--- config.mk ---
export PLATFORM = asap7
export DESIGN_NAME = mem_access_router
export DESIGN_NICKNAME = d
export VERILOG_FILES = /design/src/rtl/mem_access_router.sv
export SDC_FILE = /design/constraint.sdc
export NUM_CORES = 1
export LEC_CHECK = 0
export BUFFER_PORTS_ARGS = -buffer_cell BUFx4_ASAP7_75t_R
export CAP_MARGIN = 20
export CORE_UTILIZATION = 35
export CORNER = TC
export CTS_BUF_LIST = BUFx2_ASAP7_75t_R
export CTS_CLUSTER_SIZE = 8
export DETAILED_ROUTE_END_ITERATION = 8
export GPL_ROUTABILITY_DRIVEN = 0
export GPL_TIMING_DRIVEN = 0
export PLACE_DENSITY = 0.54
export SETUP_SLACK_MARGIN = 50.0
export SLEW_MARGIN = 20
export SYNTH_ARGS = -nofsm -noshare
export SYNTH_HDL_FRONTEND = slang
export SYNTH_SLANG_ARGS = --single-unit
--- constraint.sdc ---
# times in ps, capacitances in fF
create_clock -name clk -period 405 [get_ports clk]
set_input_delay 20.25 -clock clk [delete_from_list [all_inputs] [get_ports clk]]
set_output_delay 20.25 -clock clk [all_outputs]
set_load 3 [all_outputs]
--- src/rtl/mem_access_router.sv ---
// Routes CPU burst reads/fill-writes to an internal RAM (low region) or an external bus (high region).
// Internal beats take 1 (write) or 2 (read) cycles; external beats wait on ext_ack, bounded by TIMEOUT.
module mem_access_router #(
  parameter int DATA_WIDTH     = 8,
  parameter int ADDR_WIDTH     = 20,
  parameter int INT_ADDR_WIDTH = 8,
  parameter int TIMEOUT        = 16
) (
  input  logic                      clk,
  input  logic                      reset,
  input  logic                      we,
  input  logic                      re,
  input  logic [ADDR_WIDTH-1:0]     addr,
  input  logic [DATA_WIDTH-1:0]     data_in,
  input  logic [1:0]                burst_len,
  output logic [DATA_WIDTH-1:0]     data_out,
  output logic                      data_valid,
  output logic                      busy,
  output logic                      done,
  output logic                      err,
  output logic                      int_we,
  output logic [INT_ADDR_WIDTH-1:0] int_addr,
  output logic [DATA_WIDTH-1:0]     int_wdata,
  input  logic [DATA_WIDTH-1:0]     int_rdata,
  output logic                      ext_req,
  output logic                      ext_we,
  output logic [ADDR_WIDTH-1:0]     ext_addr,
  output logic [DATA_WIDTH-1:0]     ext_wdata,
  input  logic                      ext_ack,
  input  logic [DATA_WIDTH-1:0]     ext_rdata
);

  localparam int TCW = $clog2(TIMEOUT + 1);

  typedef enum logic [2:0] {
    IDLE,
    INT_ACC,
    INT_WAIT,
    EXT_WAIT,
    EXT_NEXT,
    DONE
  } state_t;

  state_t                  state;
  logic [ADDR_WIDTH-1:0]   cur_addr;
  logic [DATA_WIDTH-1:0]   wdata_q;
  logic [1:0]              beats_left;
  logic                    wr_dir;
  logic [TCW-1:0]          tcnt;

  // Burst end address with a carry bit so overflow past the top of the map is visible.
  logic [ADDR_WIDTH:0]     last_addr;
  logic                    start_int;
  logic                    last_int;
  logic                    range_bad;

  assign last_addr = {1'b0, addr} + {{(ADDR_WIDTH-1){1'b0}}, burst_len};
  assign start_int = (addr[ADDR_WIDTH-1:INT_ADDR_WIDTH] == '0);
  assign last_int  = (last_addr[ADDR_WIDTH:INT_ADDR_WIDTH] == '0);
  assign range_bad = last_addr[ADDR_WIDTH] | (start_int != last_int);

  assign int_addr  = cur_addr[INT_ADDR_WIDTH-1:0];
  assign int_wdata = wdata_q;
  assign ext_addr  = cur_addr;
  assign ext_wdata = wdata_q;

  always_ff @(posedge clk) begin
    if (reset) begin
      state      <= IDLE;
      cur_addr   <= '0;
      wdata_q    <= '0;
      beats_left <= '0;
      wr_dir     <= 1'b0;
      tcnt       <= '0;
      data_out   <= '0;
      data_valid <= 1'b0;
      busy       <= 1'b0;
      done       <= 1'b0;
      err        <= 1'b0;
      int_we     <= 1'b0;
      ext_req    <= 1'b0;
      ext_we     <= 1'b0;
    end else begin
      done       <= 1'b0;
      data_valid <= 1'b0;
      int_we     <= 1'b0;
      case (state)
        IDLE: begin
          if (we || re) begin
            err        <= 1'b0;
            wr_dir     <= we;
            wdata_q    <= data_in;
            beats_left <= burst_len;
            cur_addr   <= addr;
            busy       <= 1'b1;
            if ((we && re) || range_bad) begin
              err   <= 1'b1;
              done  <= 1'b1;
              state <= DONE;
            end else if (start_int) begin
              int_we <= we;
              state  <= INT_ACC;
            end else begin
              ext_req <= 1'b1;
              ext_we  <= we;
              tcnt    <= '0;
              state   <= EXT_WAIT;
            end
          end
        end

        INT_ACC: begin
          if (!wr_dir) begin
            state <= INT_WAIT;
          end else if (beats_left != 2'd0) begin
            beats_left <= beats_left - 2'd1;
            cur_addr   <= cur_addr + ADDR_WIDTH'(1);
            int_we     <= 1'b1;
          end else begin
            done  <= 1'b1;
            state <= DONE;
          end
        end

        // RAM data for the address driven in INT_ACC is present now.
        INT_WAIT: begin
          data_out   <= int_rdata;
          data_valid <= 1'b1;
          if (beats_left != 2'd0) begin
            beats_left <= beats_left - 2'd1;
            cur_addr   <= cur_addr + ADDR_WIDTH'(1);
            state      <= INT_ACC;
          end else begin
            done  <= 1'b1;
            state <= DONE;
          end
        end

        EXT_WAIT: begin
          if (ext_ack) begin
            ext_req <= 1'b0;
            ext_we  <= 1'b0;
            if (!wr_dir) begin
              data_out   <= ext_rdata;
              data_valid <= 1'b1;
            end
            if (beats_left != 2'd0) begin
              beats_left <= beats_left - 2'd1;
              cur_addr   <= cur_addr + ADDR_WIDTH'(1);
              state      <= EXT_NEXT;
            end else begin
              done  <= 1'b1;
              state <= DONE;
            end
          end else if (tcnt == TCW'(TIMEOUT - 1)) begin
            ext_req <= 1'b0;
            ext_we  <= 1'b0;
            err     <= 1'b1;
            done    <= 1'b1;
            state   <= DONE;
          end else begin
            tcnt <= tcnt + TCW'(1);
          end
        end

        EXT_NEXT: begin
          ext_req <= 1'b1;
          ext_we  <= wr_dir;
          tcnt    <= '0;
          state   <= EXT_WAIT;
        end

        DONE: begin
          busy  <= 1'b0;
          state <= IDLE;
        end

        default: begin
          busy    <= 1'b0;
          ext_req <= 1'b0;
          ext_we  <= 1'b0;
          state   <= IDLE;
        end
      endcase
    end
  end

endmodule

==> results_dict.tcl, run 1 <==
set metrics [dict create \
    hold_path_class "input port to register" \
    number_of_cell_instances_on_the_worst_register_to_register_path 6 \
    placement.io_buffers 109 \
    post_cts_repair_setup_buffers 0 \
    cts.sink_count 54 \
    cp-end-kind "register" \
    cap_viol_max_count 0 \
    layout.filler_cells 785 \
    worst_r2r_endpoint "ext_addr[19]" \
    place_worst_setup_slack_ps 60.7 \
    area_delta_synth_final_pct 30.8 \
    insertion_delay_ps 64 \
    worst_clock_skew_ps 7.85 \
    die_w_um 14.0 \
    multi_input_comb_area_sq_um 28.1 \
    synth-warning-count 1 \
    ir_worst_vdd_uv 2980 \
    min-delay-start "int_rdata[0]" \
    outcome "completed" \
    die_area_sq_um 195 \
    chipHeight_um 14.0 \
    antenna_cells_inserted 0 \
    layout-drive-gt1-share_pct 47.3 \
    critPathArrivalTime_ps 396 \
    grt_pass1_wl_um 2070 \
    clock_tree.htree_level_count 2 \
    hold_end "data_out[0]" \
    setup.worst_path.start_class "register" \
    final.setup.worst_slack_ps 59.4 \
    finalHoldViolCount 0 \
    pin_count_of_the_biggest_net_entering_global_routing 16 \
    coreArea_sq_um 142 \
    ctsLongestPathBuffers 2 \
    synth.lib_cells_used.distinct 33 \
    cts-buffers-inserted 5 \
    avgRoutedWirePerCell_um 2.05 \
    groute.usage.overall_pct 8.44 \
    setup_violations 0 \
    floorplan.io_pins 110 \
    antenna_left 0 \
    crit-reg2reg-launch "ext_addr[3]" \
    syn_area_sq_um 50.2 \
    slew_headroom_pct 75.8 \
    drtIter0Drc 97 \
    commonest_non_fill_non_tap_cell_in_the_layout "BUFx4_ASAP7_75t_R" \
    tritoncts_clock_tree "done" \
    mappedNetlistNets 486 \
    final.period_utilization_pct 85.3 \
    timing_worst_setup_path_type "register to register" \
    synth.largest_area_cell "DFFHQNx1_ASAP7_75t_R" \
    dpl.hpwl_um 1040 \
    crit_path_max_fanout 6 \
    cts.reportedPaths.clkPinSlew_ps 50 \
    dr.pass1.iters 4 \
    pwr_density_cell_nw_per_um2 17000 \
    rows 44 \
    final.min_clock_period_ps 346 \
    grt_overflow 0 \
    finish.net_count 617 \
    synth_top_flop_cell "DFFHQNx1_ASAP7_75t_R" \
    synthTopCellsByArea "DFFHQNx1_ASAP7_75t_R, AO21x1_ASAP7_75t_R, OA211x2_ASAP7_75t_R, INVx1_ASAP7_75t_R, BUFx2_ASAP7_75t_R" \
    starting_density_of_the_core_pct 35.4 \
    fmax_mhz 2890 \
    synth_sequential_area_ratio_pct 31.4 \
    worstHoldPathCells 3 \
    detail_route.drc_violations 0 \
    rsz0062_at_grt "no" \
    area.sequential_sq_um 15.7 \
    cellLeakagePower_nw 61.9 \
    final_max_slew_viol_count 0 \
    yosys_register_bits 54 \
    num_vias 4368 \
    detail_route.vias_per_cell 6.68 \
    setup_tns_final_ps 0 \
    worst-r2r-setup-slack_ps 59 \
    postSynth.asyncResetShare_pct 0 \
    synthDominantCellAreaShare_pct 31.4 \
    most-common-layout-cells "BUFx4_ASAP7_75t_R, INVx1_ASAP7_75t_R, DFFHQNx1_ASAP7_75t_R" \
    ctsRootBufferMaster "BUFx2_ASAP7_75t_R" \
    postSynthAreaPerCell_sq_um 0.115 \
    wirelength_um 1340 \
    tightestPinTransition_ps 77.3 \
    number_of_global_route_vias_before_repair 4149 \
    synth_cells 435 \
    worst_ep_required_time_ps 456 \
]
==> flip-flops by register name (all words and copies together) (netlist names) <==
signal	flops
ext_addr	20
data_out	8
ext_wdata	8
tcnt	5
state	3
beats_left	2
busy	1
data_valid	1
done	1
err	1
ext_req	1
ext_we	1
int_we	1
wr_dir	1
==> cell families (layout without fill, tap and decap cells) <==
kind of cell,after synthesis,count (layout),synth area share (%)
DFF,54,54,31.4
and+or+nand+nor,126,126,23.2
AOI/OAI and AO/OA,147,147,32.1
xor gates and xnor gates,1,1,0.349
buffers and inverters,107,238,13.0
==> layout make-up <==
class                   count  area share, %
flip-flops and latches     54           24.0
repair buffers            124           18.6
multi-input cells         274           42.8
plain buffers              42           5.58
well taps                  88           3.91
clock inverters             2          0.200
inverters                  65           4.36
clock buffers               5          0.556
==> cell usage after synthesis (3+ instances only) <==
| cell | count |
|---|---|
| AND2x2_ASAP7_75t_R | 22 |
| AND3x1_ASAP7_75t_R | 15 |
| AND4x1_ASAP7_75t_R | 7 |
| AO21x1_ASAP7_75t_R | 48 |
| AO221x1_ASAP7_75t_R | 7 |
| AO22x1_ASAP7_75t_R | 7 |
| AO32x1_ASAP7_75t_R | 5 |
| AOI211x1_ASAP7_75t_R | 4 |
| AOI21x1_ASAP7_75t_R | 13 |
| BUFx2_ASAP7_75t_R | 33 |
| BUFx6f_ASAP7_75t_R | 5 |
| DFFHQNx1_ASAP7_75t_R | 54 |
| INVx1_ASAP7_75t_R | 65 |
| NAND2x1_ASAP7_75t_R | 20 |
| NOR2x1_ASAP7_75t_R | 12 |
| OA211x2_ASAP7_75t_R | 26 |
| OA21x2_ASAP7_75t_R | 22 |
| OAI21x1_ASAP7_75t_R | 11 |
| OR2x2_ASAP7_75t_R | 16 |
| OR3x1_ASAP7_75t_R | 15 |
| OR4x1_ASAP7_75t_R | 9 |
| OR5x1_ASAP7_75t_R | 3 |
==> routing by layer <==
metal | global-route usage, % | wire [um] | share of wire, % | vias up
M2 | 19.5 | 558 | 42 | 2292
M6 | 0 | 0 | 0 | 0
M3 | 16.2 | 617 | 46 | 261
M4 | 2.66 | 106 | 7.9 | 67
M5 | 2.62 | 57 | 4.3 | 0
M1 | - | - | - | 1748
M7 | 0 | 0 | 0 | -
==> where the power goes <==
group	internal (mW)	total (mW)	leakage, nW	switching (mW)
registers	0.261	0.310	12.1	0.0487
clock network	0.0145	0.0666	0.469	0.0522
logic	0.366	0.739	49.3	0.373
==> what timing repair did <==
action / in CTS / in global routing
setup endpoints to repair: 0 / 8
resized for setup: 0 / 3
hold buffers: 14 / 1
endpoints found under the hold margin: 14 / 1
==> stage by stage <==
stage	area, sq um	total power [mW]	hold WS, ps	util [%]	instances
floorplan	50.2	0.852	29.9	-	435
global placement	63.9	1.05	52.4	45.0	632
detailed placement	63.9	1.05	53.7	45.0	632
CTS	65.4	1.12	2.31	46.1	653
global route	65.6	1.16	0.295	46.3	654
finish	65.6	1.12	8.02	46.3	654
==> worst max-delay path by stage <==
stage                     start  depth (start not counted)           end
global placement       state[2]                          7  ext_addr[14]
detailed placement     state[2]                          8   ext_addr[4]
floorplan           ext_addr[5]                          6  ext_addr[19]
finish              ext_addr[3]                          6  ext_addr[19]
global route        ext_addr[3]                          6  ext_addr[19]
CTS                    state[2]                          8  ext_addr[12]
==> critical path: stages, from the launching register on <==
cell and delay [ps]:
DFFHQNx1_ASAP7_75t_R 73, OR5x1_ASAP7_75t_R 58, OR4x2_ASAP7_75t_R 58, OR5x1_ASAP7_75t_R 65, OR4x1_ASAP7_75t_R 42, AO21x1_ASAP7_75t_R 23, AOI21x1_ASAP7_75t_R 12
Power figures use the tool's default switching activity.
==> run 2: changes to the inputs <==
Settings changed: ABC_AREA from default to 1, SLEW_MARGIN 20 to 30.
==> run 2 against run 1 <==
Compared with the run above: register-to-register slack better by 18 ps; final area up 7.0%; cell count up 8.7%; core utilization up 0.63 points; count of clock-buffer cells in the layout unchanged; non-clock buffer count up 9; critical path depth up 3; wire length down 0.75%; hold slack worse by 4.2 ps; area after synthesis up 7.0%; critical endpoint is now ext_addr[9].
==> results_dict.tcl, run 2 <==
set metrics [dict create \
    grt_overflow 0 \
    synth_sequential_area_ratio_pct 29.3 \
    layout.filler_cells 830 \
    cts-buffers-inserted 5 \
    detail_route.vias_per_cell 6.15 \
    placed_cell_area_sq_um 67.3 \
    worst_ep_required_time_ps 452 \
    post_layout_cell_count 711 \
    cts_hold_repair.buffers 30 \
    critPathMaxStageDelay_ps 72 \
    mappedNetlistNets 525 \
    chipHeight_um 14.4 \
    hold_path_class "input port to register" \
    synthMostInstantiatedCell "INVx1_ASAP7_75t_R" \
    synth_top_flop_cell "DFFHQNx1_ASAP7_75t_R" \
    critPathArrivalTime_ps 375 \
    timing_worst_setup_path_type "register to register" \
    post_cts_repair_setup_buffers 0 \
    drtIter0Drc 48 \
    coreArea_sq_um 150 \
    insertion_delay_ps 64 \
    fin_total_pwr_mw 1.21 \
    largest_register_ffs 20 \
    syn_area_sq_um 53.7 \
    cp-end-kind "register" \
    final.period_utilization_pct 80.9 \
    starting_density_of_the_core_pct 35.9 \
    combinationalPowerShare_pct 69.4 \
    netSwitchingFraction_pct 44.7 \
    detail_route.drc_violations 0 \
    setup_violations 0 \
    cts.reportedPaths.clkPinSlew_ps 51 \
    finalHoldViolCount 0 \
    floorplan.io_pins 110 \
    synth-warning-count 1 \
    pwr_density_cell_nw_per_um2 17200 \
    placement.io_buffers 108 \
    cap_viol_max_count 0 \
    ctsRootBufferMaster "BUFx2_ASAP7_75t_R" \
    crit_path_max_fanout 6 \
    num_vias 4374 \
    layout-drive-gt1-share_pct 44.0 \
    antenna_left 0 \
    ir_worst_vdd_uv 3880 \
    die_w_um 14.4 \
    setup.worst_path.start_class "register" \
    synth_top_cells_by_count "INVx1_ASAP7_75t_R, DFFHQNx1_ASAP7_75t_R, NAND2x1_ASAP7_75t_R" \
    die_area_sq_um 207 \
    synth_cells 474 \
    synth.largest_area_cell "DFFHQNx1_ASAP7_75t_R" \
    ctsLongestPathBuffers 2 \
    wirelength_um 1330 \
    placedCellCount 672 \
    synth.lib_cells_used.distinct 31 \
    power.switching_mw 0.541 \
    crit_path_cell_trace "NOR2x1 -> NAND3x1 -> NOR2x1 -> NAND3x1 -> NOR2x1 -> NAND2x1 -> AND2x2 -> OAI21x1 -> AOI21x1" \
    most-common-layout-cells "BUFx4_ASAP7_75t_R, INVx1_ASAP7_75t_R, BUFx2_ASAP7_75t_R" \
    final.min_clock_period_ps 328 \
    groute.usage.overall_pct 7.93 \
    crit_slowest_cell "DFFHQNx1_ASAP7_75t_R" \
    antenna_cells_inserted 0 \
    commonest_non_fill_non_tap_cell_in_the_layout "BUFx4_ASAP7_75t_R" \
    number_of_global_route_vias_before_repair 4250 \
    design_area_sq_um 70.2 \
    seq_power_share_pct 24.8 \
    setup_tns_final_ps 0 \
    avgRoutedWirePerCell_um 1.87 \
    dpl.hpwl_um 1030 \
    p_clk_share_pct 5.8 \
    dr.pass1.iters 4 \
    tightestPinTransition_ps 134 \
    tritoncts_clock_tree "done" \
    final_max_slew_viol_count 0 \
    cts.sink_count 54 \
    finish.net_count 671 \
    grt_pass1_wl_um 2110 \
    slew_headroom_pct 58.3 \
    yosys_register_bits 54 \
    internal-power_mw 0.669 \
    pin_count_of_the_biggest_net_entering_global_routing 17 \
    rows 45 \
    synthTopCellsByArea "DFFHQNx1_ASAP7_75t_R, AOI21x1_ASAP7_75t_R, OA21x2_ASAP7_75t_R, NAND2x1_ASAP7_75t_R, INVx1_ASAP7_75t_R" \
    postSynth.asyncResetShare_pct 0 \
    clock_tree.htree_level_count 2 \
    postSynthAreaPerCell_sq_um 0.113 \
    cellLeakagePower_nw 63.3 \
    outcome "completed" \
    area_delta_synth_final_pct 30.7 \
    rsz0062_at_grt "no" \
    cp_common_cell "NOR2x1_ASAP7_75t_R" \
    fmax_mhz 3050 \
    postCtsResizedCells 0 \
    worst_clock_skew_ps 6.50 \
    synthDominantCellAreaShare_pct 29.3 \
]
-- run 2: cell types whose count changed after synthesis, moves of 6 or more --
cell and delta:
AO21x1_ASAP7_75t_R -26, NAND2x1_ASAP7_75t_R +25, AOI21x1_ASAP7_75t_R +24, OA21x2_ASAP7_75t_R +20
NOR2x1_ASAP7_75t_R +18, OA211x2_ASAP7_75t_R -15, OAI21x1_ASAP7_75t_R +14, INVx1_ASAP7_75t_R +13
OR2x2_ASAP7_75t_R -13, NAND3x1_ASAP7_75t_R +8, AO221x1_ASAP7_75t_R -7, AO22x1_ASAP7_75t_R -7
OR4x1_ASAP7_75t_R -6
-- run 2: layout make-up --
class	instances	area, sq um	share of cell area [%]
flip-flops and latches	54	15.7	22.4
inverters	83	3.75	5.34
multi-input cells	301	31.1	44.3
clock buffers	5	0.365	0.519
plain buffers	36	3.09	4.40
clock inverters	3	0.204	0.291
repair buffers	139	13.3	18.9
well taps	90	2.62	3.74
-- run 2: kinds of logic (layout without fill, tap and decap cells) --
logic type	Yosys count	after routing	share of synthesized area [%]
buf+inv	119	266	12.7
flops	54	54	29.3
compound gates	145	145	30.0
simple gates	155	155	27.6
xor+xnor	1	1	0.299
-- run 2: worst paths after layout --
check | startpoint | end | slack, ps | cells past startpoint
worst min register to register | ext_we | ext_we | 52 | 1
worst min-delay path | addr[12] | ext_addr[12] | 4 | 4
worst max-delay path | ext_addr[1] | ext_addr[9] | 77 | 9
worst max register to register | ext_addr[1] | ext_addr[9] | 77 | 9
-- run 2: through the flow --
stage / util, % / setup slack, ps / hold slack (ps)
detailed placement: 45.0 / 84.4 / 53.6
CTS: 46.9 / 77.9 / 0.125
global route: 46.9 / 58.6 / 0.529
global placement: 45.0 / 84.0 / 53.1
floorplan: - / 109 / 28.5
finish: 46.9 / 77.3 / 3.86
-- run 2: per-layer routing --
layer | global-route usage, % | vias to the layer above | wire length, um
M1 | - | 1817 | -
M2 | 18.7 | 2285 | 579
M3 | 15.1 | 206 | 610
M4 | 2.41 | 66 | 82
M5 | 2.43 | 0 | 58
M6 | 0 | 0 | 0
M7 | 0 | - | 0
-- run 2: power by group through the flow --
stage / logic [mW] / clock network, mW / registers (mW)
finish: 0.839 / 0.0696 / 0.300
global placement: 0.836 / 0 / 0.309
detailed placement: 0.836 / 0 / 0.309
floorplan: 0.642 / 0 / 0.305
global route: 0.881 / 0.0770 / 0.304
CTS: 0.844 / 0.0731 / 0.300
-- run 2: critical path, delay by kind of cell (launching register included) --
kind / cells / cell delay [ps]
flops: 1 / 72
compound gates: 2 / 24
simple gates: 7 / 213
==> run 3: changes to the inputs <==
Settings changed: PLACE_DENSITY 0.54 to 0.56.
Clock period 405 ps to 270 ps, I/O delays scaled along.
==> run 3 against run 2 <==
Compared with the run above: the run now ends with setup timing unresolved; clock skew up 1.0 ps; core utilization up 7.0 points; count of clock-buffer cells in the layout unchanged; fmax up 6.8%; wire length up 8.8%; via count up 14%; largest power group unchanged.
==> results_dict.tcl, run 3 (same netlist as run 2, synthesis figures left out) <==
set metrics [dict create \
    ctsRootBufferMaster "BUFx2_ASAP7_75t_R" \
    largest_register_ffs 20 \
    placed_cell_area_sq_um 67.7 \
    slew_headroom_pct 78.0 \
    antenna_left 0 \
    drtIter0Drc 71 \
    most-common-layout-cells "BUFx4_ASAP7_75t_R, BUFx2_ASAP7_75t_R, INVx1_ASAP7_75t_R" \
    crit_path_max_fanout 10 \
    cts.reportedPaths.clkPinSlew_ps 57 \
    layout-drive-gt1-share_pct 54.9 \
    place_worst_setup_slack_ps -48.6 \
    tightestPinTransition_ps 70.4 \
    area.sequential_sq_um 15.8 \
    layout.filler_cells 823 \
    worst-r2r-setup-slack_ps -37 \
    groute.usage.overall_pct 8.56 \
    area_delta_synth_final_pct 50.3 \
    final.min_clock_period_ps 307 \
    coreArea_sq_um 150 \
    starting_density_of_the_core_pct 35.9 \
    commonest_non_fill_non_tap_cell_in_the_layout "BUFx4_ASAP7_75t_R" \
    outcome "complete, but fails checks" \
    globalRoute.busiestLayer "M2" \
    die_w_um 14.4 \
    cap_viol_max_count 0 \
    hold_path_class "input port to register" \
    critPathArrivalTime_ps 355 \
    grt_overflow 0 \
    detail_route.vias_per_cell 6.22 \
    tritoncts_clock_tree "done" \
    number_of_cell_instances_on_the_worst_register_to_register_path 10 \
    global_route_m4_utilization_pct 1.88 \
    finalHoldViolCount 0 \
    floorplan.io_pins 110 \
    multi_input_comb_area_sq_um 32.5 \
    grt_pass1_wl_um 2280 \
    crit-reg2reg-launch "state[0]" \
    ctsLongestPathBuffers 2 \
    num_vias 4966 \
    clock_tree.htree_level_count 2 \
    final_max_slew_viol_count 0 \
    antenna_cells_inserted 0 \
    detail_route.drc_violations 0 \
    cts-buffers-inserted 5 \
    cp-end-kind "register" \
    worst_clock_skew_ps 7.53 \
    rsz0062_at_grt "yes" \
    fin_total_pwr_mw 2.14 \
    final.period_utilization_pct 114 \
    worst_r2r_endpoint "ext_addr[4]" \
    placement.io_buffers 108 \
    ir_worst_vdd_uv 6690 \
    dr.pass1.iters 4 \
    die_area_sq_um 207 \
    grt_use_m2_pct 20.3 \
    final.setup.worst_slack_ps -36.7 \
    dpl.hpwl_um 1020 \
    pwr_density_cell_nw_per_um2 26500 \
    worst_ep_required_time_ps 318 \
    startpoint "state[0]" \
    cts.sink_count 54 \
    design_area_sq_um 80.7 \
    fmax_mhz 3260 \
    timing_worst_setup_path_type "register to register" \
    setup.worst_path.start_class "register" \
    avgRoutedWirePerCell_um 1.81 \
    insertion_delay_ps 66 \
    pin_count_of_the_biggest_net_entering_global_routing 19 \
    number_of_global_route_vias_before_repair 4708 \
    chipHeight_um 14.4 \
    endpoint "ext_addr[4]" \
    setup_violations 41 \
    whs_ps 4.98 \
    failed_checks "setup timing" \
    grt.m3_usage_pct 16.8 \
    wirelength_um 1450 \
    cellLeakagePower_nw 80.2 \
    setup_tns_final_ps -1083 \
    rows 45 \
    finish.net_count 758 \
]
run 3: cell types whose count changed in the layout (fill, tap and decap cells not counted), moves of 4 or more:
| cell | before | now |
|---|---|---|
| NOR2x2_ASAP7_75t_R | 1 | 6 |
| BUFx4f_ASAP7_75t_R | 0 | 4 |
| NAND2x2_ASAP7_75t_R | 0 | 6 |
| BUFx6f_ASAP7_75t_R | 6 | 26 |
| NAND2x1_ASAP7_75t_R | 45 | 39 |
| AND3x4_ASAP7_75t_R | 0 | 4 |
| INVx2_ASAP7_75t_R | 5 | 10 |
| BUFx3_ASAP7_75t_R | 2 | 54 |
| NOR2x1_ASAP7_75t_R | 30 | 25 |
| BUFx4_ASAP7_75t_R | 108 | 101 |
| INVx1_ASAP7_75t_R | 78 | 66 |
| BUFx2_ASAP7_75t_R | 64 | 80 |
run 3: routing by layer:
layer	up-vias	wire length, um
M7	-	0
M6	0	0
M5	0	50
M4	65	91
M3	267	693
M2	2644	612
M1	1990	-
run 3: final cells by class:
class	instances	share of cell area, %
plain buffers	36	4.63
clock buffers	5	0.452
clock inverters	3	0.379
inverters	83	5.02
multi-input cells	301	40.2
flip-flops and latches	54	19.5
well taps	90	3.25
repair buffers	225	26.4
repair inverters	1	0.108
run 3: through the flow:
stage / util (%) / instances
floorplan: - / 474
finish: 53.9 / 798
CTS: 52.4 / 780
global placement: 45.3 / 672
detailed placement: 45.3 / 672
global route: 53.9 / 798
run 3: worst min path at each step:
| stage | start | end | slack [ps] | cells after the start |
|---|---|---|---|---|
| 3_5_place_dp | addr[17] | ext_addr[17] | 51 | 3 |
| 3_3_place_gp | burst_len[0] | beats_left[0] | 50 | 3 |
| 2_1_floorplan | burst_len[0] | beats_left[0] | 22 | 2 |
| 5_1_grt | addr[6] | ext_addr[6] | 0.6 | 4 |
| 4_1_cts | data_in[6] | ext_wdata[6] | 0.4 | 4 |
| 6_report | addr[6] | ext_addr[6] | 5 | 4 |
run 3: critical path, cell delays in order (launching register included):
cell and delay, ps:
DFFHQNx1_ASAP7_75t_R 71, BUFx3_ASAP7_75t_R 28, OR3x2_ASAP7_75t_R 44, NOR2x2_ASAP7_75t_R 16, OR3x1_ASAP7_75t_R 26, NOR2x2_ASAP7_75t_R 18
BUFx6f_ASAP7_75t_R 23, BUFx12f_ASAP7_75t_R 21, OAI21x1_ASAP7_75t_R 12, NAND2x1_ASAP7_75t_R 14, AOI21x1_ASAP7_75t_R 13
run 3: where the power goes:
part / total [mW] / internal, mW / switching (mW)
Sequential: 0.447 / 0.400 / 0.0476
Clock: 0.115 / 0.0265 / 0.0880
Combinational: 1.57 / 0.799 / 0.776
run 3: what timing repair did:
| item | in CTS | in global routing |
|---|---|---|
| hold endpoints to repair | 38 | 3 |
| pin swaps | 30 | 28 |
| gates resized for setup | 49 | 26 |
| hold buffers | 51 | 3 |
| endpoints found under the setup margin | 59 | 64 |
| setup buffers | 44 | 15 |
| cloned | 5 | 0 |
